**src/rtl/dphy_rx_lane_ctrl_pkg.sv**
```systemverilog
// dphy_rx_ctrl_pkg: controller state encoding, LP line codes {Dp,Dn} and a max helper
package dphy_rx_ctrl_pkg;
  typedef enum logic [2:0] {
    DISABLED  = 3'd0,
    STOP      = 3'd1,
    HS_RQST   = 3'd2,
    HS_SETTLE = 3'd3,
    HS_SYNC   = 3'd4,
    HS_DATA   = 3'd5,
    WAIT_STOP = 3'd6
  } rx_ctrl_state_t;
  localparam logic [1:0] LP00 = 2'b00;
  localparam logic [1:0] LP01 = 2'b01;
  localparam logic [1:0] LP10 = 2'b10;
  localparam logic [1:0] LP11 = 2'b11;
  function automatic int max_int(input int a, input int b);
    return a > b ? a : b;
  endfunction
endpackage

```
**src/rtl/dphy_rx_lane_ctrl_if.sv**
```systemverilog
// dphy_rx_lane_ctrl_if: controller <-> DPHY_HSRX link; master = controller (drives HSRX_EN/HS_TermEn), slave = deserializer (drives RxActiveHS/RxSyncHS/RxValidHS)
interface dphy_rx_lane_ctrl_if;
  logic RxActiveHS;
  logic RxSyncHS;
  logic RxValidHS;
  logic HSRX_EN;
  logic HS_TermEn;
  modport master (input RxActiveHS, RxSyncHS, RxValidHS, output HSRX_EN, HS_TermEn);
  modport slave (output RxActiveHS, RxSyncHS, RxValidHS, input HSRX_EN, HS_TermEn);
endinterface

```
**src/rtl/dphy_rx_lane_ctrl_lp_sync_filter.sv**
```systemverilog
// dphy_lp_sync_filter: 2-flop synchronizer on {lp_dp_i,lp_dn_i} plus a LP_FILTER-sample stability filter driving lp (resets to LP-00)
module dphy_lp_sync_filter
  import dphy_rx_ctrl_pkg::*;
#(
  parameter int LP_FILTER = 2
) (
  input  logic       clk_i,
  input  logic       rst_ni,
  input  logic       lp_dp_i,
  input  logic       lp_dn_i,
  output logic [1:0] lp
);
  localparam int FW = $clog2(LP_FILTER + 1);
  logic [1:0] s1_q, s2_q, cand_q, lp_q;
  logic [FW-1:0] cnt_q, cnt_d;
  assign cnt_d = (s2_q != cand_q) ? FW'(1) : (cnt_q == FW'(LP_FILTER)) ? cnt_q : cnt_q + FW'(1);
  always_ff @(posedge clk_i or negedge rst_ni) begin
    if (!rst_ni) begin
      s1_q   <= LP00;
      s2_q   <= LP00;
      cand_q <= LP00;
      cnt_q  <= '0;
      lp_q   <= LP00;
    end else begin
      s1_q   <= {lp_dp_i, lp_dn_i};
      s2_q   <= s1_q;
      cand_q <= s2_q;
      cnt_q  <= cnt_d;
      if (cnt_d >= FW'(LP_FILTER)) lp_q <= s2_q;
    end
  end
  assign lp = lp_q;
endmodule

```
**src/rtl/dphy_rx_lane_ctrl.sv**
```systemverilog
// dphy_rx_lane_ctrl: D-PHY data-lane RX controller; LP SoT detection, settle/sync timing, HSRX enable (hs link), status/error pulses and ByteCount
module dphy_rx_lane_ctrl
  import dphy_rx_ctrl_pkg::*;
#(
  parameter int SETTLE_CYC   = 8,
  parameter int SYNC_TIMEOUT = 32,
  parameter int LP_FILTER    = 2
) (
  input  logic                RxByteClkHS,
  input  logic                RxRst_n,
  input  logic                Enable,
  input  logic                LP_Dp,
  input  logic                LP_Dn,
  dphy_rx_lane_ctrl_if.master hs,
  output logic [2:0]          CtrlState,
  output logic                RxStopState,
  output logic                RxHsBurstDone,
  output logic                ErrSotSyncHS,
  output logic                ErrSeq,
  output logic [15:0]         ByteCount
);
  localparam int CW = $clog2(max_int(SETTLE_CYC, SYNC_TIMEOUT)) + 1;
  logic [1:0] lp;
  rx_ctrl_state_t state_q, state_d;
  logic [CW-1:0] cnt_q, cnt_d;
  logic [15:0] bc_q, bc_d;
  logic done_d, sot_d, seq_d;
  logic en_q, term_q, stop_q, done_q, sot_q, seq_q;
  dphy_lp_sync_filter #(.LP_FILTER(LP_FILTER)) u_lp (
    .clk_i   (RxByteClkHS),
    .rst_ni  (RxRst_n),
    .lp_dp_i (LP_Dp),
    .lp_dn_i (LP_Dn),
    .lp      (lp)
  );
  always_comb begin
    state_d = state_q;
    cnt_d   = (state_q == HS_SETTLE || state_q == HS_SYNC) ? cnt_q + CW'(1) : '0;
    bc_d    = bc_q;
    done_d  = 1'b0;
    sot_d   = 1'b0;
    seq_d   = 1'b0;
    if (!Enable) state_d = DISABLED;
    else begin
      case (state_q)
        DISABLED:  if (lp == LP11) state_d = STOP;
        STOP: begin
          if (lp == LP01) state_d = HS_RQST;
          else if (lp == LP00) begin
            seq_d   = 1'b1;
            state_d = WAIT_STOP;
          end
        end
        HS_RQST: begin
          if (lp == LP00) begin
            state_d = HS_SETTLE;
            bc_d    = '0;
          end else if (lp == LP11) state_d = STOP;
          else if (lp == LP10) begin
            seq_d   = 1'b1;
            state_d = WAIT_STOP;
          end
        end
        HS_SETTLE: begin
          if (cnt_q == CW'(SETTLE_CYC - 1)) begin
            state_d = HS_SYNC;
            cnt_d   = '0;
          end
        end
        HS_SYNC: begin
          if (hs.RxSyncHS) state_d = HS_DATA;
          else if (cnt_q == CW'(SYNC_TIMEOUT - 1)) begin
            sot_d   = 1'b1;
            state_d = WAIT_STOP;
          end
        end
        HS_DATA: begin
          if (hs.RxValidHS && bc_q != 16'hFFFF) bc_d = bc_q + 16'd1;
          if (lp == LP11) begin
            done_d  = 1'b1;
            state_d = STOP;
          end
        end
        WAIT_STOP: if (lp == LP11) state_d = STOP;
        default:   state_d = DISABLED;
      endcase
    end
  end
  always_ff @(posedge RxByteClkHS or negedge RxRst_n) begin
    if (!RxRst_n) begin
      state_q <= DISABLED;
      cnt_q   <= '0;
      bc_q    <= '0;
      en_q    <= 1'b0;
      term_q  <= 1'b0;
      stop_q  <= 1'b0;
      done_q  <= 1'b0;
      sot_q   <= 1'b0;
      seq_q   <= 1'b0;
    end else begin
      state_q <= state_d;
      cnt_q   <= cnt_d;
      bc_q    <= bc_d;
      en_q    <= state_d inside {HS_SYNC, HS_DATA};
      term_q  <= state_d inside {HS_SETTLE, HS_SYNC, HS_DATA};
      stop_q  <= state_d == STOP;
      done_q  <= done_d;
      sot_q   <= sot_d;
      seq_q   <= seq_d;
    end
  end
  assign CtrlState     = state_q;
  assign RxStopState   = stop_q;
  assign RxHsBurstDone = done_q;
  assign ErrSotSyncHS  = sot_q;
  assign ErrSeq        = seq_q;
  assign ByteCount     = bc_q;
  assign hs.HSRX_EN    = en_q;
  assign hs.HS_TermEn  = term_q;
endmodule

```
**src/flat_wrapper.sv**
```systemverilog
// flat-port wrapper written by rule: the top's interface ports become plain ports
module dphy_rx_lane_ctrl_flat import dphy_rx_ctrl_pkg::*;
#(
  parameter int SETTLE_CYC   = 8,
  parameter int SYNC_TIMEOUT = 32,
  parameter int LP_FILTER    = 2
)
  (RxByteClkHS, RxRst_n, Enable, LP_Dp, LP_Dn, CtrlState, RxStopState, RxHsBurstDone, ErrSotSyncHS, ErrSeq, ByteCount, hs_RxActiveHS, hs_RxSyncHS, hs_RxValidHS, hs_HSRX_EN, hs_HS_TermEn);
  dphy_rx_lane_ctrl_if hs_i ();
  input  logic RxByteClkHS;
  input  logic RxRst_n;
  input  logic Enable;
  input  logic LP_Dp;
  input  logic LP_Dn;
  output logic [2:0] CtrlState;
  output logic RxStopState;
  output logic RxHsBurstDone;
  output logic ErrSotSyncHS;
  output logic ErrSeq;
  output logic [15:0] ByteCount;
  input wire logic [$bits(hs_i.RxActiveHS)-1:0] hs_RxActiveHS;
  input wire logic [$bits(hs_i.RxSyncHS)-1:0] hs_RxSyncHS;
  input wire logic [$bits(hs_i.RxValidHS)-1:0] hs_RxValidHS;
  output wire logic [$bits(hs_i.HSRX_EN)-1:0] hs_HSRX_EN;
  output wire logic [$bits(hs_i.HS_TermEn)-1:0] hs_HS_TermEn;
  assign hs_i.RxActiveHS = hs_RxActiveHS;
  assign hs_i.RxSyncHS = hs_RxSyncHS;
  assign hs_i.RxValidHS = hs_RxValidHS;
  assign hs_HSRX_EN = hs_i.HSRX_EN;
  assign hs_HS_TermEn = hs_i.HS_TermEn;
  dphy_rx_lane_ctrl #(.SETTLE_CYC(SETTLE_CYC), .SYNC_TIMEOUT(SYNC_TIMEOUT), .LP_FILTER(LP_FILTER)) u_core (.RxByteClkHS(RxByteClkHS), .RxRst_n(RxRst_n), .Enable(Enable), .LP_Dp(LP_Dp), .LP_Dn(LP_Dn), .hs(hs_i), .CtrlState(CtrlState), .RxStopState(RxStopState), .RxHsBurstDone(RxHsBurstDone), .ErrSotSyncHS(ErrSotSyncHS), .ErrSeq(ErrSeq), .ByteCount(ByteCount));
endmodule
```
**config.mk**
```make
export PLATFORM = ihp-sg13g2
export DESIGN_NAME = dphy_rx_lane_ctrl_flat
export DESIGN_NICKNAME = d
export VERILOG_FILES = /design/src/rtl/dphy_rx_lane_ctrl_pkg.sv /design/src/rtl/dphy_rx_lane_ctrl_if.sv /design/src/rtl/dphy_rx_lane_ctrl_lp_sync_filter.sv /design/src/rtl/dphy_rx_lane_ctrl.sv /design/src/flat_wrapper.sv
export SDC_FILE = /design/constraint.sdc
export NUM_CORES = 1
export LEC_CHECK = 0
export BUFFER_PORTS_ARGS = -buffer_cell sg13g2_buf_2
export CORE_MARGIN = 25
export CORE_UTILIZATION = 61
export DETAILED_ROUTE_END_ITERATION = 8
export PLACE_DENSITY = 0.95
export SLEW_MARGIN = 15
export SYNTH_ARGS = -nofsm -noshare
export SYNTH_HDL_FRONTEND = slang
export SYNTH_SLANG_ARGS = --single-unit
```
**constraint.sdc**
```tcl
create_clock -name RxByteClkHS -period 2.13 [get_ports RxByteClkHS]
set_input_delay 0 -clock RxByteClkHS [delete_from_list [all_inputs] [get_ports RxByteClkHS]]
set_output_delay 0 -clock RxByteClkHS [all_outputs]
set_load 0.05 [all_outputs]
```
==> Word level (Yosys, flattened, before mapping) <==
Index checks and enable logic that the tools add are counted.
{ "totals": {"word_cells": 81, "in_bits": 8, "reg_bits": 41, "out_inout_bits": 25} }
{ "classes": {"reduce_logical": 9, "eq_ne": 20, "muxes": 34, "order_cmp": 1, "add_sub_neg": 3} }
{ "op_table": {"columns": ["cell", "count"], "rows": [
  ["2-to-1 mux 16 bit", 2],
  ["case mux 16 bit (2 select lines)", 1],
  ["2-to-1 mux 3 bit", 10],
  ["2-to-1 mux 6 bit", 4],
  ["adder 16 x 1 -> 16 bit (second input constant)", 1],
  ["inequality test 16 bit (second input constant)", 1],
  ["== test 3 bit (second input constant)", 5],
  ["case mux 3 bit (5 select lines)", 1],
  ["2-to-1 mux 1 bit", 13],
  ["== test 3 x 2 -> 1 bit (second input constant)", 3],
  ["adder 6 x 1 -> 6 bit (second input constant)", 1],
  ["== test 2 bit (second input constant)", 3],
  ["== test 3 x 1 -> 1 bit (second input constant)", 2],
  ["== test 6 x 3 -> 1 bit (second input constant)", 1],
  ["== test 6 x 5 -> 1 bit (second input constant)", 1],
  ["2-to-1 mux 2 bit", 2],
  ["inequality test 2 x 1 -> 1 bit (second input constant)", 2],
  ["AND reduction 4 bit", 1],
  ["nonzero test 2 bit", 2],
  ["zero test 3 bit", 1],
  ["nonzero test 3 bit", 1],
  ["OR reduction 3 bit", 1],
  ["adder 2 x 1 -> 2 bit (second input constant)", 1],
  ["== test 2 x 1 -> 1 bit (second input constant)", 1],
  ["6 further kinds", 6]
]} }

==> Longest topological paths before layout <==
Gate-level depths: netlist of run 1.
{ "logic_depth": {"word_depth": 8, "depth_mapped": 7, "depth_no_buf": 5} }

==> Cells and area by module <==
Synthesis of run 1 repeated with hierarchy kept, for this count alone.
{ "unflattened": {"hier_cells": 216, "area_unflattened_um2": 3777.5} }
{ "by_module_without_submodules": {"columns": ["mod", "instances", "seq_area_each_um2", "cells_per_inst", "area_each_um2"], "rows": [
  ["dphy_rx_lane_ctrl", 1, 1518.7, 198, 3175.1],
  ["dphy_lp_sync_filter", 1, 489.9, 18, 602.4]
]} }

==> Worst setup path before layout of run 1 <==
Ideal clock, no wire load.
{ "synth_path": {"path_type": "register to register", "start": "register u_core.bc_q[2] (netlist: u_core.ByteCount[2])", "end": "register u_core.bc_q[13] (netlist: u_core.ByteCount[13])", "setup_time_ps": 120, "n_path_buf": 0, "synth_period_minus_slack_ps": 1411, "arrival_ps": 1292, "required_time_ps": 2010, "setup_slack_ps": 719, "stages_incl_launch_ff": 6, "cell_sequence": "dfrbpq_1 and4_2 nand4_1 nor4_1 o21ai_1 a21o_1"} }
{ "synth_between": {"elab_chain_len": 4, "elab_cells_between_ends": 7, "classes_between": "1 x add/sub; 2 x eq/ne; 2 x mux; 2 x reduce/logical"} }
{ "synth_rtl": {"columns": ["item", "line", "text"], "rows": [
  ["start: declaration", "dphy_rx_lane_ctrl.sv:26", "logic [15:0] bc_q, bc_d;"],
  ["start signal: assignment", "dphy_rx_lane_ctrl.sv:93", "bc_q <= '0;"],
  ["start signal: assignment", "dphy_rx_lane_ctrl.sv:103", "bc_q <= bc_d;"],
  ["parallel branches: the longest is 4 deep, another holds adder 16 x 1 -> 16 bit", null, null]
]} }
Parallel ways; which one is timed is not known. The select of a mux whose other input is x is not followed.
A chain may end at the register's enable or synchronous reset.

==> Final worst setup path of run 1 <==
{ "layout_path": {"start": "register u_core.state_q[2] (netlist: u_core.CtrlState[2])", "end": "register u_core.bc_q[9] (netlist: u_core.ByteCount[9])"} }
{ "layout_between": {"elab_chain_len": 3, "elab_cells_between_ends": 7, "classes_between": "4 x eq/ne; 1 x mux; 2 x reduce/logical"} }
{ "layout_rtl": {"columns": ["item", "line", "text"], "rows": [
  ["start: declaration", "dphy_rx_lane_ctrl.sv:24", "rx_ctrl_state_t state_q, state_d;"],
  ["start signal: assignment", "dphy_rx_lane_ctrl.sv:101", "state_q <= state_d;"],
  ["== test 3 bit or == test 3 x 2 -> 1 bit (tied branches)", "dphy_rx_lane_ctrl.sv:45", "case (state_q)"],
  ["inequality test 2 x 1 -> 1 bit (no line) or nonzero test 2 bit (tied branches)", null, null],
  ["AND reduction 4 bit (no line)", null, null]
]} }
Parallel ways exist; a longest one is shown, timed or not.

==> summary.txt, run 1 <==
Status
  – Status: finished clean

CTS
  – Setup Buffers After CTS: 0
  – Clk root buf: buf_4
  – Clock latency on the worst-skew pair: 0.23 ns
  – CTS tree: done
  – Deepest clock path buffer count: 2
  – CTS HTree Levels: 3
  – Clock sink count: 41
  – Clock-pin slew on the worst setup and hold paths: 0.04 ns
  – Post-CTS sizing: 0
  – Hold bufs inserted after CTS: 5
  – CTS Buf Count: 9

Logic synthesis
  – Net Count, Synth: 226
  – Most used flip-flop cell after synthesis: dfrbpq_1
  – Synth top area cells: dfrbpq_1 (53%), a21o_1 (3.7%), o21ai_1 (3.6%)
  – Synth cell types: 32
  – Mean Syn Cell Area: 17.3 um2
  – Synthesis-stage register bit count: 41
  – Area share of the largest cell type after synthesis: 0.533
  – Synth Cell Area: 3770 um2
  – Cell taking the most area after synthesis: dfrbpq_1
  – Ys Warns: 1
  – Register area share after synthesis: 0.533
  – Mapped Cells: 218

Routing
  – Vias per cell: 6.37
  – Initial DRC Count: 146
  – Metal3 WL: 2960 um
  – Via count: 1772
  – Residual DRC count: 0
  – Metal4 WL: 110 um
  – WL final: 6670 um
  – WL/cell: 24.0 um
  – DRT Metal2 WL: 3610 um
  – Drt first pass iters: 4
  – Antenna Violating Nets Remaining: 0

GRT
  – Overflow after GRT: 0
  – Antenna violations before repair: 0
  – Global-route wire length before repair: 10800 um
  – Tot GR Track Use: 0.0603
  – Largest net degree at the start of global routing: 9
  – Vias in the first global route: 1767

Power and ir drop
  – Reg power frac: 0.579
  – VDD IR max: 0.00304 V
  – Pwr Total: 0.00232 W
  – Internal Power: 0.00162 W
  – Leakage power: 118 nW
  – Sw Ratio: 0.301
  – Power per Cell Area: 534 nW/um2
  – Clock Power Share: 0.146
  – Comb power frac: 0.275
  – Psw: 0.000700 W

Placed design
  – Final Wtd Congestion: 0.522
  – Dpl hpwl: 5080 um
  – Port Buffers: 31
  – Post-DP Area: 4110 um2

Timing
  – Max-fanout violation count: 0
  – Fin crit share: 0.710
  – Setup_tns: 0 ns
  – Final setup viols: 0
  – Achievable clock frequency: 661 MHz
  – Slew Viols, Final: 0
  – Layout Skew: 0.00624 ns
  – Slew of the pin with the lowest slew margin: 0.391 ns
  – Slew headroom: 0.844
  – Hold Fails Final Rpt: 0
  – RSZ-0062 raised after global routing: false
  – Fin Hold WS: 0.0579 ns
  – Minimum clock period: 1.51 ns

Floorplan
  – Site row count: 20
  – Core ar.: 5880 um2
  – Die ar.: 16500 um2
  – Die H: 129 um
  – Tapcells: 0
  – Initial Util: 0.641
  – I/O Pins: 33
  – Die width: 129 um

Critical path
  – R2r worst-path depth: 7
  – WP data required: 2.23 ns
  – Crit-path max FO: 8
  – Arrival @ worst endpoint: 1.61 ns
  – Kind of end point of the critical path: flop
  – CP startpoint kind: flop
  – Worst Setup Path Type: reg -> reg

Job
  – Max Cap Viol: 0

Cells and area
  – Post-layout nets: 281
  – # diodes: 0
  – Area growth from synthesis to layout: 15.5%
  – Layout cell share with drive strength beyond 1: 0.169
  – Final Util: 0.741
  – Final Cell Area: 4360 um2

Hold path
  – Type of the tightest min-delay check: in -> reg
  – Hold Path Depth: 4
## path summary, 6_finish.rpt
kind | from | end | slack, ns
worst max-delay path | u_core.CtrlState[2] | u_core.ByteCount[9] | 0.62
worst min-delay path | hs_RxSyncHS | u_core.ErrSotSyncHS | 0.06
worst max register to register | u_core.CtrlState[2] | u_core.ByteCount[9] | 0.62
worst min register to register | u_core.u_lp.s1_q[1] | u_core.u_lp.s2_q[1] | 0.20
max in group asynchronous | RxRst_n | u_core.ByteCount[15] | 1.27
min in group asynchronous | RxRst_n | u_core.u_lp.lp[0] | 0.35
## cells in the mapped netlist (all sizes together) (7+ instances only)
cell and count:
a21o 11, buf 7, nor3 15, dfrbpq 41
a21oi 9, and2 8, nor4 9, o21ai 15
inv 12, nor2 14, nand3 7, nand2 15
a22oi 10
## sequential cells by signal (all words and copies together) (netlist names)
| signal | cells |
|---|---|
| u_core.ByteCount | 16 |
| u_core.cnt_q | 6 |
| u_core.CtrlState | 3 |
| u_core.u_lp.cand_q | 2 |
| u_core.u_lp.cnt_q | 2 |
| u_core.u_lp.lp | 2 |
| u_core.u_lp.s1_q | 2 |
| u_core.u_lp.s2_q | 2 |
| u_core.ErrSeq | 1 |
| u_core.ErrSotSyncHS | 1 |
| u_core.RxHsBurstDone | 1 |
| u_core.RxStopState | 1 |
| u_core.hs.HSRX_EN | 1 |
| u_core.hs.HS_TermEn | 1 |
## worst max-delay path: stages, from the launching register on
cell and delay (ns):
dfrbpq_1 0.20, buf_1 0.17, nand3b_1 0.24, or2_1 0.21, buf_1 0.17, nor4_1 0.22, a22oi_1 0.11, o21ai_1 0.06
## area by class of cell
cell class / instances / area (um2)
flip-flops and latches: 41 / 2010
multi-input cells: 158 / 1640
fillers: 269 / 1520
repair buffers: 51 / 472
clock buffers: 9 / 131
inverters: 12 / 65.3
clock inverters: 7 / 38.1
## placed cells by master (no fill, tap or decap)
cell	n
buf_4	9
mux2_1	3
and3_1	4
and4_1	3
a221oi_1	2
and2_1	8
buf_2	31
dfrbpq_1	41
nor3_1	12
o21ai_1	15
nand3b_1	1
nor2b_1	6
nor3_2	3
or2_1	4
xor2_1	5
dlygate4sd3_1	5
nor4_1	9
a21oi_2	1
inv_1	19
nand4_1	5
nor2_2	1
nand2b_2	1
nor2_1	13
a21o_1	11
a21oi_1	8
and4_2	1
nand2_1	15
nand2b_1	3
buf_1	15
or4_1	2
nand3_1	7
or3_1	2
xnor2_1	3
a22oi_1	10
## through the flow
step / cells / setup slack (ns)
global route: 278 / 0.515
finish: 278 / 0.618
global placement: 257 / 0.745
CTS: 278 / 0.661
detailed placement: 257 / 0.696
floorplan: 218 / 0.719
## cells by family (layout without fill, tap and decap cells)
group / Yosys count / after routing / share of synthesized area
AOI/OAI and AO/OA: 47 / 47 / 0.133
xor gates and xnor gates: 8 / 8 / 0.0308
buffers and inverters: 19 / 79 / 0.0318
DFF: 41 / 41 / 0.533
muxes: 3 / 3 / 0.0144
and+or+nand+nor: 100 / 100 / 0.257
## power groups by stage
stage / sequential [W] / combinational [W] / clock (W)
floorplan: 0.00155 / 0.000238 / 0
global placement: 0.00135 / 0.000622 / 0
detailed placement: 0.00136 / 0.000635 / 0
CTS: 0.00134 / 0.000644 / 0.000352
global route: 0.00136 / 0.000691 / 0.000388
finish: 0.00135 / 0.000640 / 0.000340
## routing by layer
metal   up-vias  share of wire  GRT usage
Metal1      927              -          -
Metal2      812           0.54      0.157
Metal3       33           0.44     0.0915
Metal4        0          0.016          0
Metal5        -              0          0
Power figures use the tool's default switching activity.
==> inputs of run 2 (changes only) <==
CORE_UTILIZATION = 51   (was 61)
PLACE_DENSITY = 0.85   (was 0.95)
clock period = 1.35 ns   (was 2.13 ns; I/O delays follow)
==> run 2 against run 1 <==
Compared with the run above:
- design area up 1.5%
- maximum frequency up 21%
- non-clock buffer count up 5
- critical endpoint is now u_core.ByteCount[5]
- worst setup slack worse by 0.52 ns
- die area up 12%
- sequential power up 58%
- sequential share of layout area down 0.50 points
==> summary.txt, run 2 (synthesis gave the netlist of run 1 again) <==
Floorplan
  – Site row count: 22
  – Core ar.: 7110 um2
  – Initial Util: 0.531
  – Die H: 136 um
  – Die ar.: 18500 um2
  – Tapcells: 0
  – Die width: 136 um
  – I/O Pins: 33

Power and ir drop
  – Power per Cell Area: 834 nW/um2
  – VDD IR max: 0.00667 V
  – Leakage power: 187 nW

Hold path
  – Type of the tightest min-delay check: in -> reg

Critical path
  – Critical Path, Cell by Cell: and4_1 > nand4_1 > o21ai_1 > buf_1 > o21ai_1 > a22oi_1
  – Worst Setup Path Type: reg -> reg
  – Most frequent CP cell: o21ai_1
  – CP startpoint kind: flop
  – CP bufs+invs: 1
  – CP delay by family, top: simple AND/OR/NAND/NOR gates
  – Kind of end point of the critical path: flop
  – Arrival @ worst endpoint: 1.35 ns
  – Crit-path max FO: 6
  – R2R Setup Slk: 0.10 ns
  – Slowest cell on crit path: dfrbpq_1
  – WP data required: 1.45 ns
  – CP max stage delay: 0.23 ns

Cells and area
  – Post-layout nets: 286
  – Most frequent cells in the layout: dfrbpq_1 (37), buf_2 (34), inv_1 (19), buf_1 (17)
  – Largest register FFs: 16
  – Most common cell after layout, fill and taps aside: dfrbpq_1
  – Area growth from synthesis to layout: 17.2%
  – Layout cell share with drive strength beyond 1: 0.198
  – # diodes: 0
  – Final Util: 0.622

Routing
  – WL final: 6730 um
  – Antenna Violating Nets Remaining: 0
  – Vias per cell: 6.13
  – Metal3 WL: 2850 um
  – Drt first pass iters: 5
  – Residual DRC count: 0
  – Metal4 WL: 117 um
  – DR top layer: Metal4
  – DRT Metal2 WL: 3760 um
  – WL/cell: 23.8 um
  – Initial DRC Count: 131
  – Via count: 1735

Timing
  – Slew Viols, Final: 0
  – Slew headroom: 0.879
  – Setup_tns: 0 ns
  – Final setup viols: 0
  – Minimum clock period: 1.25 ns
  – RSZ-0062 raised after global routing: false
  – Hold Fails Final Rpt: 0
  – Max-fanout violation count: 0
  – Fin crit share: 0.924
  – Layout Skew: 0.00495 ns
  – Slew of the pin with the lowest slew margin: 0.303 ns
  – Achievable clock frequency: 801 MHz

CTS
  – Deepest clock path buffer count: 2
  – Setup Buffers After CTS: 0
  – CTS HTree Levels: 3
  – Clock-pin slew on the worst setup and hold paths: 0.05 ns
  – CTS tree: done
  – Clock sink count: 41
  – Clk root buf: buf_4
  – CTS Buf Count: 9
  – Clock latency on the worst-skew pair: 0.23 ns

Status
  – Status: finished clean

GRT
  – Vias in the first global route: 1721
  – Global-route wire length before repair: 10700 um
  – Overflow after GRT: 0
  – Tot GR Track Use: 0.0528
  – Largest net degree at the start of global routing: 9
  – Antenna violations before repair: 0

Placed design
  – Final Wtd Congestion: 0.463
  – Dpl hpwl: 5070 um
  – Port Buffers: 31

Job
  – Max Cap Viol: 0
==> run 2: cell count changes in the layout (fill, tap and decap cells not counted) <==
| cell | before | now |
|---|---|---|
| nor4_1 | 9 | 8 |
| nor4_2 | 0 | 1 |
| nor2b_2 | 0 | 1 |
| dfrbpq_1 | 41 | 37 |
| buf_1 | 15 | 17 |
| nor2b_1 | 6 | 5 |
| dfrbpq_2 | 0 | 4 |
| buf_2 | 31 | 34 |
==> run 2: repair_timing <==
| action | in CTS | in global routing |
|---|---|---|
| hold buffers | 5 | 0 |
| setup endpoints to repair | 0 | 7 |
| gates resized for setup | 0 | 3 |
| hold endpoints to repair | 7 | 0 |
==> run 2: report_power, final <==
part           switching [W]  internal, W
Combinational       0.000667     0.000339
Clock               0.000284     0.000260
Sequential          0.000157      0.00198
Total                0.00111      0.00258
==> run 2: path summary, 6_finish.rpt <==
kind                                startpoint                   to  cells after the start
max in group asynchronous              RxRst_n  u_core.CtrlState[2]                      4
setup / recovery           u_core.ByteCount[9]  u_core.ByteCount[5]                      6
setup reg to reg           u_core.ByteCount[9]  u_core.ByteCount[5]                      6
hold / removal                     hs_RxSyncHS  u_core.ErrSotSyncHS                      4
hold reg to reg            u_core.u_lp.s1_q[1]  u_core.u_lp.s2_q[1]                      0
min in group asynchronous              RxRst_n  u_core.ByteCount[7]                      2
==> run 2: metal layers <==
layer   GRT usage  vias up
Metal5          0        -
Metal4          0        0
Metal3     0.0763       19
Metal2      0.143      776
Metal1          -      940
==> run 2: final cells by class <==
type                            instances  area (um2)
Clock inverter                          7        38.1
Timing Repair Buffer                   56         513
Clock buffer                            9         131
Fill cell                             385        2690
Multi-Input combinational cell        158        1660
Sequential cell                        41        2020
Inverter                               12        65.3
==> run 2: stage by stage <==
stage	total power [W]	worst slack, ns	cells	cell area (um2)	hold WS, ns
final	0.00369	0.102	283	4420	0.0571
after global routing	0.00386	0.000356	283	4420	0.0532
after CTS	0.00371	0.0872	283	4400	0.0513
after detailed placement	0.00316	0.0920	262	4150	0.0911
after global placement	0.00313	0.142	262	4150	0.0912
after floorplan	0.00283	0.0225	218	3780	0.0322
==> run 2: worst reg2reg max path, stage delays in order (launching register included) <==
cell,delay (ns)
dfrbpq_1,0.23
and4_1,0.21
nand4_1,0.20
o21ai_1,0.15
buf_1,0.14
o21ai_1,0.08
a22oi_1,0.10
==> inputs of run 3 (changes only) <==
BUFFER_PORTS_ARGS = -buffer_cell sg13g2_buf_4   (was -buffer_cell sg13g2_buf_2)
==> run 3 against run 2 <==
Compared with the run above:
- critical path depth did not move
- worst hold slack better by 0.023 ns
- sequential power about the same
- design area up 3.7%
- power increased by 2.3%
- critical path type unchanged
- largest cell class unchanged
- utilization rose by 2.3 points
- sequential cell count stayed put
- highest routed layer unchanged
- first-iteration DRC count rose by 4.6%
- register-to-register slack is essentially flat
- via count is 3.1% higher
- combinational power is 9% higher
==> summary.txt, run 3 (synthesis gave the netlist of run 1 again) <==
Timing
  – Slew headroom: 0.869
  – Final setup viols: 0
  – Max-fanout violation count: 0
  – Slew Viols, Final: 0
  – Slew of the pin with the lowest slew margin: 0.329 ns
  – Hold Fails Final Rpt: 0
  – Setup ws final: 0.0916 ns
  – Achievable clock frequency: 795 MHz
  – Setup_tns: 0 ns
  – Fin crit share: 0.932
  – Layout Skew: 0.00663 ns
  – Fin Hold WS: 0.0806 ns
  – RSZ-0062 raised after global routing: false
  – Minimum clock period: 1.26 ns

Cells and area
  – Post-layout nets: 287
  – # diodes: 0
  – Layout cell share with drive strength beyond 1: 0.190
  – Most common cell after layout, fill and taps aside: buf_4
  – Final Non-Filler Cells: 284
  – Largest register FFs: 16
  – Area growth from synthesis to layout: 21.6%
  – Most frequent cells in the layout: buf_4 (40), dfrbpq_1 (37), inv_1 (19), buf_1 (19)

Routing
  – WL final: 6630 um
  – Via count: 1788
  – Antenna Violating Nets Remaining: 0
  – Drt first pass iters: 4
  – WL/cell: 23.4 um
  – Initial DRC Count: 137
  – Vias per cell: 6.30
  – Residual DRC count: 0

GRT
  – Vias in the first global route: 1771
  – Overflow after GRT: 0
  – Global-route wire length before repair: 10900 um
  – Largest net degree at the start of global routing: 9
  – Antenna violations before repair: 0
  – Tot GR Track Use: 0.0525

Critical path
  – R2R Setup Slk: 0.09 ns
  – Arrival @ worst endpoint: 1.36 ns
  – Kind of end point of the critical path: flop
  – Worst Setup Path Type: reg -> reg
  – WP data required: 1.45 ns
  – CP startpoint kind: flop
  – Crit-path max FO: 7

Floorplan
  – Die H: 136 um
  – Die ar.: 18500 um2
  – Die width: 136 um
  – Tapcells: 0
  – I/O Pins: 33
  – Site row count: 22
  – Core ar.: 7110 um2
  – Initial Util: 0.531

Placed design
  – Final Wtd Congestion: 0.463
  – Pre-CTS setup slack: 0.104 ns
  – Dpl hpwl: 5210 um
  – Port Buffers: 31
  – Placed insts: 262

CTS
  – Clock-pin slew on the worst setup and hold paths: 0.05 ns
  – CTS Buf Count: 9
  – CTS HTree Levels: 3
  – CTS tree: done
  – Clk root buf: buf_4
  – Deepest clock path buffer count: 2
  – Clock latency on the worst-skew pair: 0.23 ns
  – Clock sink count: 41

Power and ir drop
  – Pwr Total: 0.00377 W
  – Sw Ratio: 0.293
  – Psw: 0.00111 W
  – Power per Cell Area: 823 nW/um2
  – Clock Power Share: 0.142
  – Reg power frac: 0.567
  – Leakage power: 185 nW
  – VDD IR max: 0.00750 V
  – Internal Power: 0.00266 W
  – Comb power frac: 0.290

Job
  – Max Cap Viol: 0

Hold path
  – Type of the tightest min-delay check: in -> reg

Status
  – Status: finished clean
run 3: critical path: stages (launching register included):
cell and delay [ns]:
dfrbpq_2 0.22, and4_2 0.23, nand4_1 0.13, buf_1 0.16
nor3_2 0.13, nand4_1 0.16, a22oi_1 0.10
run 3: what timing repair did:
action	4_1_cts	5_1_grt
setup endpoints to repair	0	5
setup buffers	0	1
hold buffers	5	0
endpoints found under the hold margin	9	0
resized for setup	0	1
run 3: power groups by stage:
stage | clock network, W | logic [W] | registers, W
5_1_grt | 0.000602 | 0.00119 | 0.00217
2_1_floorplan | 0 | 0.000375 | 0.00245
4_1_cts | 0.000552 | 0.00111 | 0.00214
6_report | 0.000537 | 0.00110 | 0.00214
3_5_place_dp | 0 | 0.00110 | 0.00216
3_3_place_gp | 0 | 0.00108 | 0.00215
run 3: layer usage:
metal	vias to the layer above	GRT usage	routed length, um
Metal1	949	-	-
Metal2	799	0.138	3560
Metal3	40	0.0791	2890
Metal4	0	0	178
Metal5	-	0	0
run 3: cell type report:
class,count,area [um2]
inverters,12,65.3
repair buffers,57,688
flip-flops and latches,41,2020
clock buffers,9,131
multi-input cells,158,1650
fillers,363,2520
clock inverters,7,38.1
run 3: final timing paths:
check	from	to	cells after the start
hold reg to reg	u_core.u_lp.s1_q[0]	u_core.u_lp.s2_q[0]	0
setup reg to reg	u_core.ByteCount[2]	u_core.ByteCount[15]	6
min in group asynchronous	RxRst_n	u_core.ByteCount[4]	2
max in group asynchronous	RxRst_n	u_core.cnt_q[5]	4
setup / recovery	u_core.ByteCount[2]	u_core.ByteCount[15]	6
hold / removal	hs_RxSyncHS	u_core.ErrSotSyncHS	4
run 3: stage by stage:
step / util / area, um2
6_report: 0.645 / 4580
5_1_grt: 0.645 / 4580
4_1_cts: 0.644 / 4570
3_5_place_dp: 0.608 / 4320
3_3_place_gp: 0.608 / 4320
2_1_floorplan: - / 3780
